--- src/rtl/cpu_run_ctrl.sv ---
// Run/step/halt controller: gates CPU commits, counts retired instructions, stops on a
// PC breakpoint and lends the register bank read port to a debug reader while halted.
// Optional build macro RUN_ON_RESET_EN: leave reset free-running instead of halted.
module cpu_run_ctrl #(
  parameter int CNT_W = 16,
  parameter int PC_W  = 10,
  parameter int RA_W  = 4,
  parameter int DW    = 8
) (
  input  logic             clk,
  input  logic             reset,
  input  logic             cmd_valid,
  output logic             cmd_ready,
  input  logic [1:0]       cmd_op,
  input  logic [CNT_W-1:0] cmd_count,
  input  logic [PC_W-1:0]  pc,
  input  logic             bp_en,
  input  logic [PC_W-1:0]  bp_addr,
  output logic             cpu_en,
  output logic             halted,
  output logic             bp_hit,
  output logic [CNT_W-1:0] retired,
  input  logic             dbg_req,
  input  logic [RA_W-1:0]  dbg_addr,
  output logic             dbg_gnt,
  output logic [DW-1:0]    dbg_data,
  output logic             rb_sel,
  output logic [RA_W-1:0]  rb_raddr,
  input  logic [DW-1:0]    rb_rdata
);

  localparam logic [2:0] ST_HALT = 3'd0;
  localparam logic [2:0] ST_RUN  = 3'd1;
  localparam logic [2:0] ST_STEP = 3'd2;
  localparam logic [2:0] ST_RUNN = 3'd3;
  localparam logic [2:0] ST_DBG  = 3'd4;

  localparam logic [1:0] OP_RUN  = 2'b00;
  localparam logic [1:0] OP_HALT = 2'b01;
  localparam logic [1:0] OP_STEP = 2'b10;

  localparam logic [CNT_W-1:0] ONE = {{(CNT_W-1){1'b0}}, 1'b1};

`ifdef RUN_ON_RESET_EN
  localparam logic [2:0] RST_STATE = ST_RUN;
`else
  localparam logic [2:0] RST_STATE = ST_HALT;
`endif

  logic [2:0]       state_q, state_d;
  logic             first_q, first_d;
  logic             bp_hit_q, bp_hit_d;
  logic [CNT_W-1:0] rem_q, rem_d;
  logic [CNT_W-1:0] retired_q, retired_d;
  logic [RA_W-1:0]  dbg_addr_q, dbg_addr_d;
  logic             dbg_gnt_q, dbg_gnt_d;
  logic [DW-1:0]    dbg_data_q, dbg_data_d;

  logic active, bp_stop, cmd_acc;

  assign active    = (state_q == ST_RUN) || (state_q == ST_STEP) || (state_q == ST_RUNN);
  // The first cycle after any command ignores the breakpoint so a resume executes it.
  assign bp_stop   = bp_en && (pc == bp_addr) && !first_q && (state_q != ST_STEP);
  assign cpu_en    = active && !bp_stop && !reset;
  assign cmd_ready = (state_q != ST_DBG);
  assign cmd_acc   = cmd_valid && cmd_ready;

  assign halted    = !active;
  assign bp_hit    = bp_hit_q;
  assign retired   = retired_q;
  assign dbg_gnt   = dbg_gnt_q;
  assign dbg_data  = dbg_data_q;
  assign rb_sel    = (state_q == ST_DBG);
  assign rb_raddr  = dbg_addr_q;

  always_comb begin
    state_d    = state_q;
    first_d    = first_q;
    bp_hit_d   = bp_hit_q;
    rem_d      = rem_q;
    dbg_addr_d = dbg_addr_q;
    dbg_gnt_d  = 1'b0;
    dbg_data_d = dbg_data_q;
    retired_d  = retired_q + {{(CNT_W-1){1'b0}}, cpu_en};
    if (active) first_d = 1'b0;

    if (cmd_acc) begin
      bp_hit_d = 1'b0;
      first_d  = 1'b1;
      case (cmd_op)
        OP_RUN:  state_d = ST_RUN;
        OP_HALT: begin
          state_d = ST_HALT;
          rem_d   = '0;
        end
        OP_STEP: state_d = ST_STEP;
        default: begin
          if (cmd_count == '0) begin
            state_d = ST_HALT;
            rem_d   = '0;
          end else begin
            state_d = ST_RUNN;
            rem_d   = cmd_count;
          end
        end
      endcase
    end else begin
      case (state_q)
        ST_HALT: begin
          if (dbg_req) begin
            state_d    = ST_DBG;
            dbg_addr_d = dbg_addr;
          end
        end
        ST_RUN: begin
          if (bp_stop) begin
            state_d  = ST_HALT;
            bp_hit_d = 1'b1;
            rem_d    = '0;
          end
        end
        ST_STEP: state_d = ST_HALT;
        ST_RUNN: begin
          if (bp_stop) begin
            state_d  = ST_HALT;
            bp_hit_d = 1'b1;
            rem_d    = '0;
          end else if (cpu_en && (rem_q != '0)) begin
            rem_d = rem_q - ONE;
            if (rem_q == ONE) state_d = ST_HALT;
          end
        end
        ST_DBG: begin
          state_d    = ST_HALT;
          dbg_gnt_d  = 1'b1;
          dbg_data_d = rb_rdata;
        end
        default: state_d = ST_HALT;
      endcase
    end
  end

  always_ff @(posedge clk or posedge reset) begin
    if (reset) begin
      state_q    <= RST_STATE;
      first_q    <= 1'b1;
      bp_hit_q   <= 1'b0;
      rem_q      <= '0;
      retired_q  <= '0;
      dbg_addr_q <= '0;
      dbg_gnt_q  <= 1'b0;
      dbg_data_q <= '0;
    end else begin
      state_q    <= state_d;
      first_q    <= first_d;
      bp_hit_q   <= bp_hit_d;
      rem_q      <= rem_d;
      retired_q  <= retired_d;
      dbg_addr_q <= dbg_addr_d;
      dbg_gnt_q  <= dbg_gnt_d;
      dbg_data_q <= dbg_data_d;
    end
  end

endmodule

--- config.mk ---
export PLATFORM = ihp-sg13g2
export DESIGN_NAME = cpu_run_ctrl
export DESIGN_NICKNAME = d
export VERILOG_FILES = /design/src/rtl/cpu_run_ctrl.sv
export SDC_FILE = /design/constraint.sdc
export NUM_CORES = 1
export LEC_CHECK = 0
export ABC_AREA = 0
export BUFFER_PORTS_ARGS = -buffer_cell sg13g2_buf_1
export CORE_MARGIN = 25
export CORE_UTILIZATION = 52
export DETAILED_ROUTE_END_ITERATION = 6
export GPL_ROUTABILITY_DRIVEN = 0
export MAX_ROUTING_LAYER = Metal4
export PLACE_DENSITY_LB_ADDON = 0.15
export SYNTH_ARGS = -nofsm -noshare
export SYNTH_HDL_FRONTEND = slang
export SYNTH_SLANG_ARGS = --single-unit
--- constraint.sdc ---
create_clock -name clk -period 2.4 [get_ports clk]
set_input_delay 0.36 -clock clk [delete_from_list [all_inputs] [get_ports clk]]
set_output_delay 0.36 -clock clk [all_outputs]
set_load 0.01 [all_outputs]
==> results.sh, run 1 <==
export IMPL_status="finished clean"
export IMPL_syn_cell_area_um2=4754
export IMPL_slew_limit_headroom_pct=80.95
export IMPL_drv_fanout=0
export IMPL_power_density_nw_per_um2=381.8
export IMPL_synth_area_leaders="dfrbpq_1 52%, xnor2_1 6.7%, o21ai_1 6.3%"
export IMPL_path_max_fanout=7
export IMPL_rsz0062_at_grt="false"
export IMPL_dr_pass1_iters=4
export IMPL_placed_cell_area_um2=5391
export IMPL_p_seq_share_pct=67.2
export IMPL_drc=0
export IMPL_cp_required_ns=2.51
export IMPL_power_share_combinational_pct=17.2
export IMPL_yosysTopAreaCellShare_pct=51.53
export IMPL_ys_seq_area_share_pct=51.53
export IMPL_clock_latency_ns=0.24
export IMPL_syn_inst=260
export IMPL_fp_dieH_um=145.6
export IMPL_crit_type="flop to flop"
export IMPL_power_leakage_nw=215.3
export IMPL_fin_crit_sh_pct=73.76
export IMPL_synth_comb_area_leader="simple AND/OR/NAND/NOR gates"
export IMPL_yosys_register_bits=50
export IMPL_max_freq_ghz=0.5649
export IMPL_yosys_area_top_type="dfrbpq_1"
export IMPL_clk_pin_slew_ns=0.05
export IMPL_vias_per_cell=5.923
export IMPL_dp_hpwl_um=8374
export IMPL_initial_core_util_pct=55.13
export IMPL_first_global_vias=2320
export IMPL_die_x_um=145.6
export IMPL_grt_max_degree=9
export IMPL_ys_types=32
export IMPL_drive_above_1_share_pct=4.787
export IMPL_hold_viol=0
export IMPL_p_sw_uw=463.7
export IMPL_synth_compound_area_share_pct=11.52
export IMPL_post_route_cell_area_um2=5554
export IMPL_max_vdd_ir_drop_v=0.004042
export IMPL_grt_pass1_wl_um=15300
export IMPL_yosysMostFrequentCell="dfrbpq_1"
export IMPL_core_um2=8622
export IMPL_clock_sinks=50
export IMPL_tap_cells=0
export IMPL_vias=2227
export IMPL_ioPinCount=89
export IMPL_synth_xor_area_share_pct=7.940
export IMPL_area_delta_synth_final_pct=16.83
export IMPL_wl_um=10020
export IMPL_skew_ns=0.008064
export IMPL_p_int_mw=1.657
export IMPL_synth_flop_cell="dfrbpq_1"
export IMPL_max_cap_violations=0
export IMPL_portBuffers=88
export IMPL_ys_warn_count=1
export IMPL_drt_wirelength_per_cell_um=26.65
export IMPL_root_buffer="buf_4"
export IMPL_power_mw=2.121
export IMPL_final_antenna_net_count=0
export IMPL_tritoncts="built"
export IMPL_antenna_found_initial=0
export IMPL_critPathLaunchType="flop"
export IMPL_muxShareOfSynthArea_pct=4.581
export IMPL_cts_buffers=9
export IMPL_rows=24
export IMPL_setup_violations=0
export IMPL_num_antenna_cells=0
export IMPL_synth_net_count=315
export IMPL_dieArea_um2=21200
export IMPL_clkPwrFrac_pct=15.6
export IMPL_arrival_ns=1.88
export IMPL_fin_tns_setup_ns=0
export IMPL_yosys_top_cells_count="50 x dfrbpq_1, 33 x o21ai_1, 24 x nor3_1, 22 x xnor2_1, 15 x a22oi_1"
export IMPL_post_cts_repair_setup_buffers=0
export IMPL_swShare_pct=21.86
export IMPL_cts_buffer_depth=2
export IMPL_nets=427
export IMPL_cts_hold_buf=0
export IMPL_slew_viol_final=0
export IMPL_cts_repair_resized=0
export IMPL_endpoint_kind="flop"
export IMPL_grt_ovfl_total=0
export IMPL_htreeDepth=3
export IMPL_grtUsageTotal_pct=8.945
export IMPL_worst_pin_slew_ns=0.4777
export IMPL_first_iter_violations=154
export IMPL_yosys_area_share_simple_pct=19.89
export IMPL_finalCriticalPeriod_ns=1.770
export IMPL_hp_class="flop to flop"
export IMPL_syn_avg_cell_area_um2=18.28
-- flip-flops by register name, summed over array words and instances, names as in the netlist --
| register | cells |
|---|---|
| bp_hit | 1 |
| dbg_data | 8 |
| state_q | 3 |
| first_q | 1 |
| rem_q | 16 |
| rb_raddr | 4 |
| dbg_gnt | 1 |
| retired | 16 |
-- worst max-delay path, stage by stage (launching register included) --
cell and delay [ns]:
dfrbpq_1 0.22, nor4_2 0.27, and3_1 0.22, a21oi_1 0.08
a221oi_1 0.33, buf_2 0.23, buf_1 0.15, o21ai_1 0.09
o21ai_1 0.04
-- logic make-up after synthesis --
group / Yosys count
AOI/OAI and AO/OA: 55
xor gates and xnor gates: 26
DFF: 50
muxes: 12
buffers and inverters: 18
and+or+nand+nor: 99
-- final timing paths --
check | endpoint | start | cells after the start | slack [ns]
setup / recovery | rem_q[5] | rem_q[1] | 8 | 0.63
setup reg to reg | rem_q[5] | rem_q[1] | 8 | 0.63
hold reg to reg | retired[8] | retired[8] | 1 | 0.29
max in group asynchronous | rem_q[14] | reset | 5 | 1.23
hold / removal | retired[8] | retired[8] | 1 | 0.29
min in group asynchronous | rem_q[1] | reset | 3 | 0.61
-- cell type report --
class / count / area, um^2
Fill cell: 450 / 3068
Inverter: 7 / 38.10
Timing Repair Buffer: 112 / 814.7
Clock inverter: 6 / 32.66
Multi-Input combinational cell: 192 / 2088
Sequential cell: 50 / 2449
Clock buffer: 9 / 130.6
-- power groups by stage --
stage | Clock (mW) | Sequential [mW] | Combinational [mW]
5_1_grt | 0.367 | 1.44 | 0.407
3_3_place_gp | 0 | 1.44 | 0.366
6_report | 0.332 | 1.42 | 0.364
4_1_cts | 0.338 | 1.43 | 0.373
2_1_floorplan | 0 | 1.45 | 0.200
3_5_place_dp | 0 | 1.44 | 0.370
-- stage by stage --
step                      cells  setup slack, ns  util [%]  hold slack (ns)
final                       376           0.6298     64.42           0.2912
after floorplan             260           0.4598         -           0.2664
after global placement      361           0.6819     62.52           0.2680
after detailed placement    361           0.6100     62.52           0.2813
after global routing        376           0.4779     64.42           0.2904
after CTS                   376           0.6229     64.42           0.2945
-- layer usage --
metal   vias to the layer above  wire length (um)  global-route usage (%)
Metal1                     1206                 -                       -
Metal4                        0               205                 0.04267
Metal5                        -                 0                       -
Metal3                       49              4302                   9.874
Metal2                      972              5511                   16.64
-- placed cells by master (no fill, tap or decap), drive strengths merged --
master,count
mux2,12
nor4,9
nand2b,4
xor2,4
nand4,7
or4,1
a22oi,15
inv,13
dfrbpq,50
nor2,13
buf,121
nor3,25
and3,2
xnor2,22
nand2,13
and4,1
nor2b,4
nand3,8
or2,1
o21ai,33
nand3b,2
a221oi,2
a21oi,5
and2,9
No activity file was read; power rests on OpenSTA's default activity.
==> inputs of run 2 (changes only) <==
- CORE_UTILIZATION: 52 -> 47
- clock period: 2.4 -> 1.6 ns (I/O delays scaled with it)
==> results.sh, run 2 (synthesis gave the netlist of run 1 again) <==
export IMPL_power_leakage_nw=282.3
export IMPL_r2r_slack_ns=0.12
export IMPL_portBuffers=88
export IMPL_cts_buffer_depth=2
export IMPL_tritoncts="built"
export IMPL_status="finished clean"
export IMPL_rr_worst_depth=9
export IMPL_first_iter_violations=142
export IMPL_die_x_um=150.6
export IMPL_crit_family="compound AO/OA/AOI/OAI gates"
export IMPL_crit_cells=9
export IMPL_clk_pin_slew_ns=0.05
export IMPL_power_share_combinational_pct=17.8
export IMPL_layout_common_cells="113 x buf_1, 50 x dfrbpq_1, 33 x o21ai_1, 24 x nor3_1, 22 x xnor2_1"
export IMPL_worst_pin_slew_ns=0.2896
export IMPL_min_from="dbg_addr[2]"
export IMPL_worst_hold_path_num_cells=2
export IMPL_crit_chain="nand2b_1 -> o21ai_1 -> buf_1 -> nor3_1 -> a221oi_1 -> buf_8 -> buf_1 -> a221oi_1 -> a21oi_2"
export IMPL_cts_buffers=9
export IMPL_dr_pass1_iters=4
export IMPL_fp_dieH_um=150.6
export IMPL_grt_ovfl_total=0
export IMPL_slew_limit_headroom_pct=88.45
export IMPL_setup_violations=0
export IMPL_drive_above_1_share_pct=6.266
export IMPL_grtUsageTotal_pct=8.940
export IMPL_htreeDepth=3
export IMPL_critPathLaunchType="flop"
export IMPL_final_antenna_net_count=0
export IMPL_arrival_ns=1.59
export IMPL_rows=26
export IMPL_rsz0062_at_grt="false"
export IMPL_endpoint_kind="flop"
export IMPL_place_ws_ns=0.08987
export IMPL_skew_ns=0.006754
export IMPL_r2r_end="rem_q[0]"
export IMPL_p_seq_share_pct=66.6
export IMPL_clock_sinks=50
export IMPL_timing_final_ws_setup_ns=0.1238
export IMPL_layout_commonest_cell="buf_1"
export IMPL_first_global_vias=2436
export IMPL_wl_um=10400
export IMPL_fin_tns_setup_ns=0
export IMPL_crit_type="flop to flop"
export IMPL_antenna_found_initial=0
export IMPL_root_buffer="buf_4"
export IMPL_grt_pass1_wl_um=16080
export IMPL_grt_max_degree=9
export IMPL_drt_wirelength_per_cell_um=27.15
export IMPL_cp_required_ns=1.71
export IMPL_max_freq_ghz=0.6774
export IMPL_num_antenna_cells=0
export IMPL_dp_hpwl_um=8499
export IMPL_dieArea_um2=22670
export IMPL_min_to="rb_raddr[2]"
export IMPL_hold_viol=0
export IMPL_max_vdd_ir_drop_v=0.005755
export IMPL_p_sw_uw=702.6
export IMPL_path_max_fanout=8
export IMPL_cts_repair_resized=0
export IMPL_drv_fanout=0
export IMPL_max_cap_violations=0
export IMPL_slowest_stage="dfrbpq_1"
export IMPL_power_density_nw_per_um2=567.3
export IMPL_p_int_mw=2.497
export IMPL_final_util_pct=57.49
export IMPL_initial_core_util_pct=48.45
export IMPL_timing_critical_path_buf_inv=3
export IMPL_vias_per_cell=5.822
export IMPL_hp_class="primary input to flop"
export IMPL_drc=0
export IMPL_critPathMaxStageDelay_ns=0.25
export IMPL_clock_latency_ns=0.23
export IMPL_ff_latch_area_um2=2449
export IMPL_multi_input_area_um2=2088
export IMPL_r2r_start="state_q[2]"
export IMPL_tap_cells=0
export IMPL_ioPinCount=89
export IMPL_fin_crit_sh_pct=92.26
export IMPL_fillers=559
export IMPL_finalCriticalPeriod_ns=1.476
export IMPL_clkPwrFrac_pct=15.6
export IMPL_area_delta_synth_final_pct=18.66
export IMPL_swShare_pct=21.95
export IMPL_vias=2230
export IMPL_slew_viol_final=0
export IMPL_core_um2=9812
export IMPL_nets=434
## run 2: final cells by class
type,count,area share [%]
multi-input cells,192,37.02
repair buffers,119,15.95
clock buffers,9,2.316
inverters,7,0.7076
flip-flops and latches,50,43.42
clock inverters,6,0.5790
## run 2: how the worst max path moves through the flow
stage,slack (ns),to,start
CTS,0.06,cpu_en,state_q[2]
global placement,0.14,cpu_en,pc[2]
floorplan,0.21,rem_q[0],reset
global route,0.01,cpu_en,state_q[2]
finish,0.12,rem_q[0],state_q[2]
detailed placement,0.09,cpu_en,pc[7]
## run 2: worst reg2reg max path, stage by stage (launching register included)
cell      delay [ns]
dfrbpq_1        0.25
nand2b_1        0.13
o21ai_1         0.18
buf_1           0.12
nor3_1          0.04
a221oi_1        0.18
buf_8           0.14
buf_1           0.15
a221oi_1        0.08
a21oi_2         0.07
## run 2: power groups by stage
stage | combinational (mW) | clock [mW] | sequential, mW
global route | 0.637 | 0.569 | 2.16
detailed placement | 0.575 | 0 | 2.15
floorplan | 0.301 | 0 | 2.17
finish | 0.569 | 0.498 | 2.13
CTS | 0.577 | 0.518 | 2.13
global placement | 0.564 | 0 | 2.15
## run 2: routing by layer
layer   track usage, %  routed length (um)  vias to the layer above
Metal1               -                   -                     1222
Metal2           16.58                5763                      988
Metal3           9.935                4518                       20
Metal4               0                 118                        0
Metal5               -                   0                        -
## run 2: per-stage QoR
stage,power (mW),hold slack (ns),std cells,cell area [um^2]
6_report,3.200,0.1888,383,5641
5_1_grt,3.362,0.1640,383,5641
4_1_cts,3.228,0.1776,380,5619
3_5_place_dp,2.730,0.2705,364,5449
3_3_place_gp,2.716,0.2684,364,5449
2_1_floorplan,2.475,0.2664,260,4756
## run 2: timing repair
| item | 4_1_cts | 5_1_grt |
|---|---|---|
| endpoints found under the setup margin | 1 | 1 |
| setup buffers | 1 | 3 |
| hold buffers | 0 | 0 |
| pin swaps | 1 | 2 |
==> inputs of run 3 (changes only) <==
- CORE_ASPECT_RATIO: not set -> 0.7
- clock period: 1.6 -> 1.2 ns (I/O delays scaled with it)
==> results.sh, run 3 (synthesis gave the netlist of run 1 again) <==
export IMPL_fillers=484
export IMPL_root_buffer="buf_4"
export IMPL_slew_limit_headroom_pct=89.38
export IMPL_grt_util_metal2_pct=16.29
export IMPL_timing_critical_path_buf_inv=2
export IMPL_antenna_found_initial=0
export IMPL_fin_crit_sh_pct=110.2
export IMPL_path_max_fanout=7
export IMPL_num_antenna_cells=0
export IMPL_vias_per_cell=5.674
export IMPL_cts_hold_buf=0
export IMPL_placed_cell_area_um2=5848
export IMPL_dieArea_um2=22830
export IMPL_grt_max_degree=9
export IMPL_clk_pin_slew_ns=0.05
export IMPL_rows=21
export IMPL_cts_buffers=9
export IMPL_finalCriticalPeriod_ns=1.322
export IMPL_dp_hpwl_um=9341
export IMPL_drv_fanout=0
export IMPL_hp_class="primary input to flop"
export IMPL_clock_latency_ns=0.23
export IMPL_fp_dieH_um=134.1
export IMPL_power_mw=4.457
export IMPL_grt_util_metal3_pct=11.87
export IMPL_layout_commonest_cell="buf_1"
export IMPL_fin_cells=442
export IMPL_critPathMaxStageDelay_ns=0.24
export IMPL_max_freq_ghz=0.7564
export IMPL_power_density_nw_per_um2=706.0
export IMPL_first_global_vias=2762
export IMPL_crit_type="flop to flop"
export IMPL_whs_ns=0.1357
export IMPL_arrival_ns=1.40
export IMPL_tap_cells=0
export IMPL_clock_sinks=50
export IMPL_grt_ovfl_total=0
export IMPL_final_antenna_net_count=0
export IMPL_worst_pin_slew_ns=0.2663
export IMPL_htreeDepth=3
export IMPL_status="complete, but fails checks"
export IMPL_max_cap_violations=0
export IMPL_fin_tns_setup_ns=-1.978
export IMPL_drt_wirelength_per_cell_um=26.19
export IMPL_power_leakage_nw=233.2
export IMPL_layout_common_cells="150 x buf_1, 47 x dfrbpq_1, 33 x o21ai_1, 22 x xnor2_1, 22 x nor3_1"
export IMPL_ioPinCount=89
export IMPL_use_metal4_pct=0
export IMPL_dr_pass1_iters=4
export IMPL_slew_viol_final=0
export IMPL_place_ws_ns=-0.2247
export IMPL_first_iter_violations=165
export IMPL_wl_um=11580
export IMPL_drive_above_1_share_pct=13.12
export IMPL_ff_latch_area_um2=2455
export IMPL_drc=0
export IMPL_post_route_cell_area_um2=6312
export IMPL_dp_cells=408
export IMPL_final_util_pct=66.53
export IMPL_cts_buffer_depth=2
export IMPL_cp_required_ns=1.28
export IMPL_area_delta_synth_final_pct=32.79
export IMPL_multi_input_area_um2=2136
export IMPL_grt_pass1_wl_um=17830
export IMPL_vias=2508
export IMPL_core_um2=9488
export IMPL_nets=493
export IMPL_hold_viol=0
export IMPL_endpoint_kind="flop"
export IMPL_rsz0062_at_grt="true"
export IMPL_timing_final_ws_setup_ns=-0.1221
export IMPL_gr_max_usage_layer="Metal2"
export IMPL_skew_ns=0.008670
export IMPL_grtUsageTotal_pct=9.610
export IMPL_crit_chain="nor2b_1 -> buf_1 -> and2_1 -> nand2_2 -> nor2_2 -> buf_4 -> a22oi_1 -> o21ai_1"
export IMPL_crit_family="simple AND/OR/NAND/NOR gates"
export IMPL_tritoncts="built"
export IMPL_setup_violations=31
export IMPL_max_vdd_ir_drop_v=0.005532
export IMPL_slowest_stage="dfrbpq_1"
export IMPL_die_x_um=170.2
export IMPL_critPathLaunchType="flop"
export IMPL_violations="setup timing"
export IMPL_initial_core_util_pct=50.11
export IMPL_portBuffers=88
-- run 3: changes by cell type in the layout (fill, tap and decap cells not counted), sizes merged --
cell / change
buf: +59
-- run 3: repair_timing --
action / 4_1_cts / 5_1_grt
endpoints found under the setup margin: 34 / 38
gates cloned: 0 / 0
setup buffers: 14 / 6
gates resized for setup: 23 / 8
pin swaps: 19 / 7
-- run 3: per-layer routing --
| metal | share of wire, % | vias up | routed length [um] |
|---|---|---|---|
| Metal5 | 0 | - | 0 |
| Metal4 | 2.3 | 0 | 270 |
| Metal3 | 48 | 44 | 5596 |
| Metal2 | 49 | 1122 | 5708 |
| Metal1 | - | 1342 | - |
-- run 3: path summary, 6_finish.rpt --
| kind | slack (ns) | depth (start not counted) | from | endpoint |
|---|---|---|---|---|
| setup / recovery | -0.12 | 8 | state_q[0] | rem_q[10] |
| hold / removal | 0.14 | 2 | rb_rdata[5] | dbg_data[5] |
| setup reg to reg | -0.12 | 8 | state_q[0] | rem_q[10] |
| hold reg to reg | 0.29 | 1 | retired[13] | retired[13] |
| max in group asynchronous | 0.28 | 5 | reset | rb_raddr[0] |
| min in group asynchronous | 0.40 | 3 | reset | dbg_data[0] |
-- run 3: cell type report --
class	instances	share of cell area [%]
sequential	50	38.89
multi-input combinational	192	33.83
timing repair buffer	178	24.00
clock buffer	9	2.070
inverter	7	0.6899
clock inverter	6	0.5174
-- run 3: report_power, final --
part	internal (mW)	total [mW]	switching, mW
Combinational	0.477	1.01	0.531
Sequential	2.69	2.80	0.108
Clock	0.292	0.652	0.360
-- run 3: worst register-to-register path, stage delays in order, from the launching register on --
cell and delay (ns):
dfrbpq_1 0.24, nor2b_1 0.19, buf_1 0.10, and2_1 0.10, nand2_2 0.08, nor2_2 0.11
buf_4 0.14, a22oi_1 0.07, o21ai_1 0.14
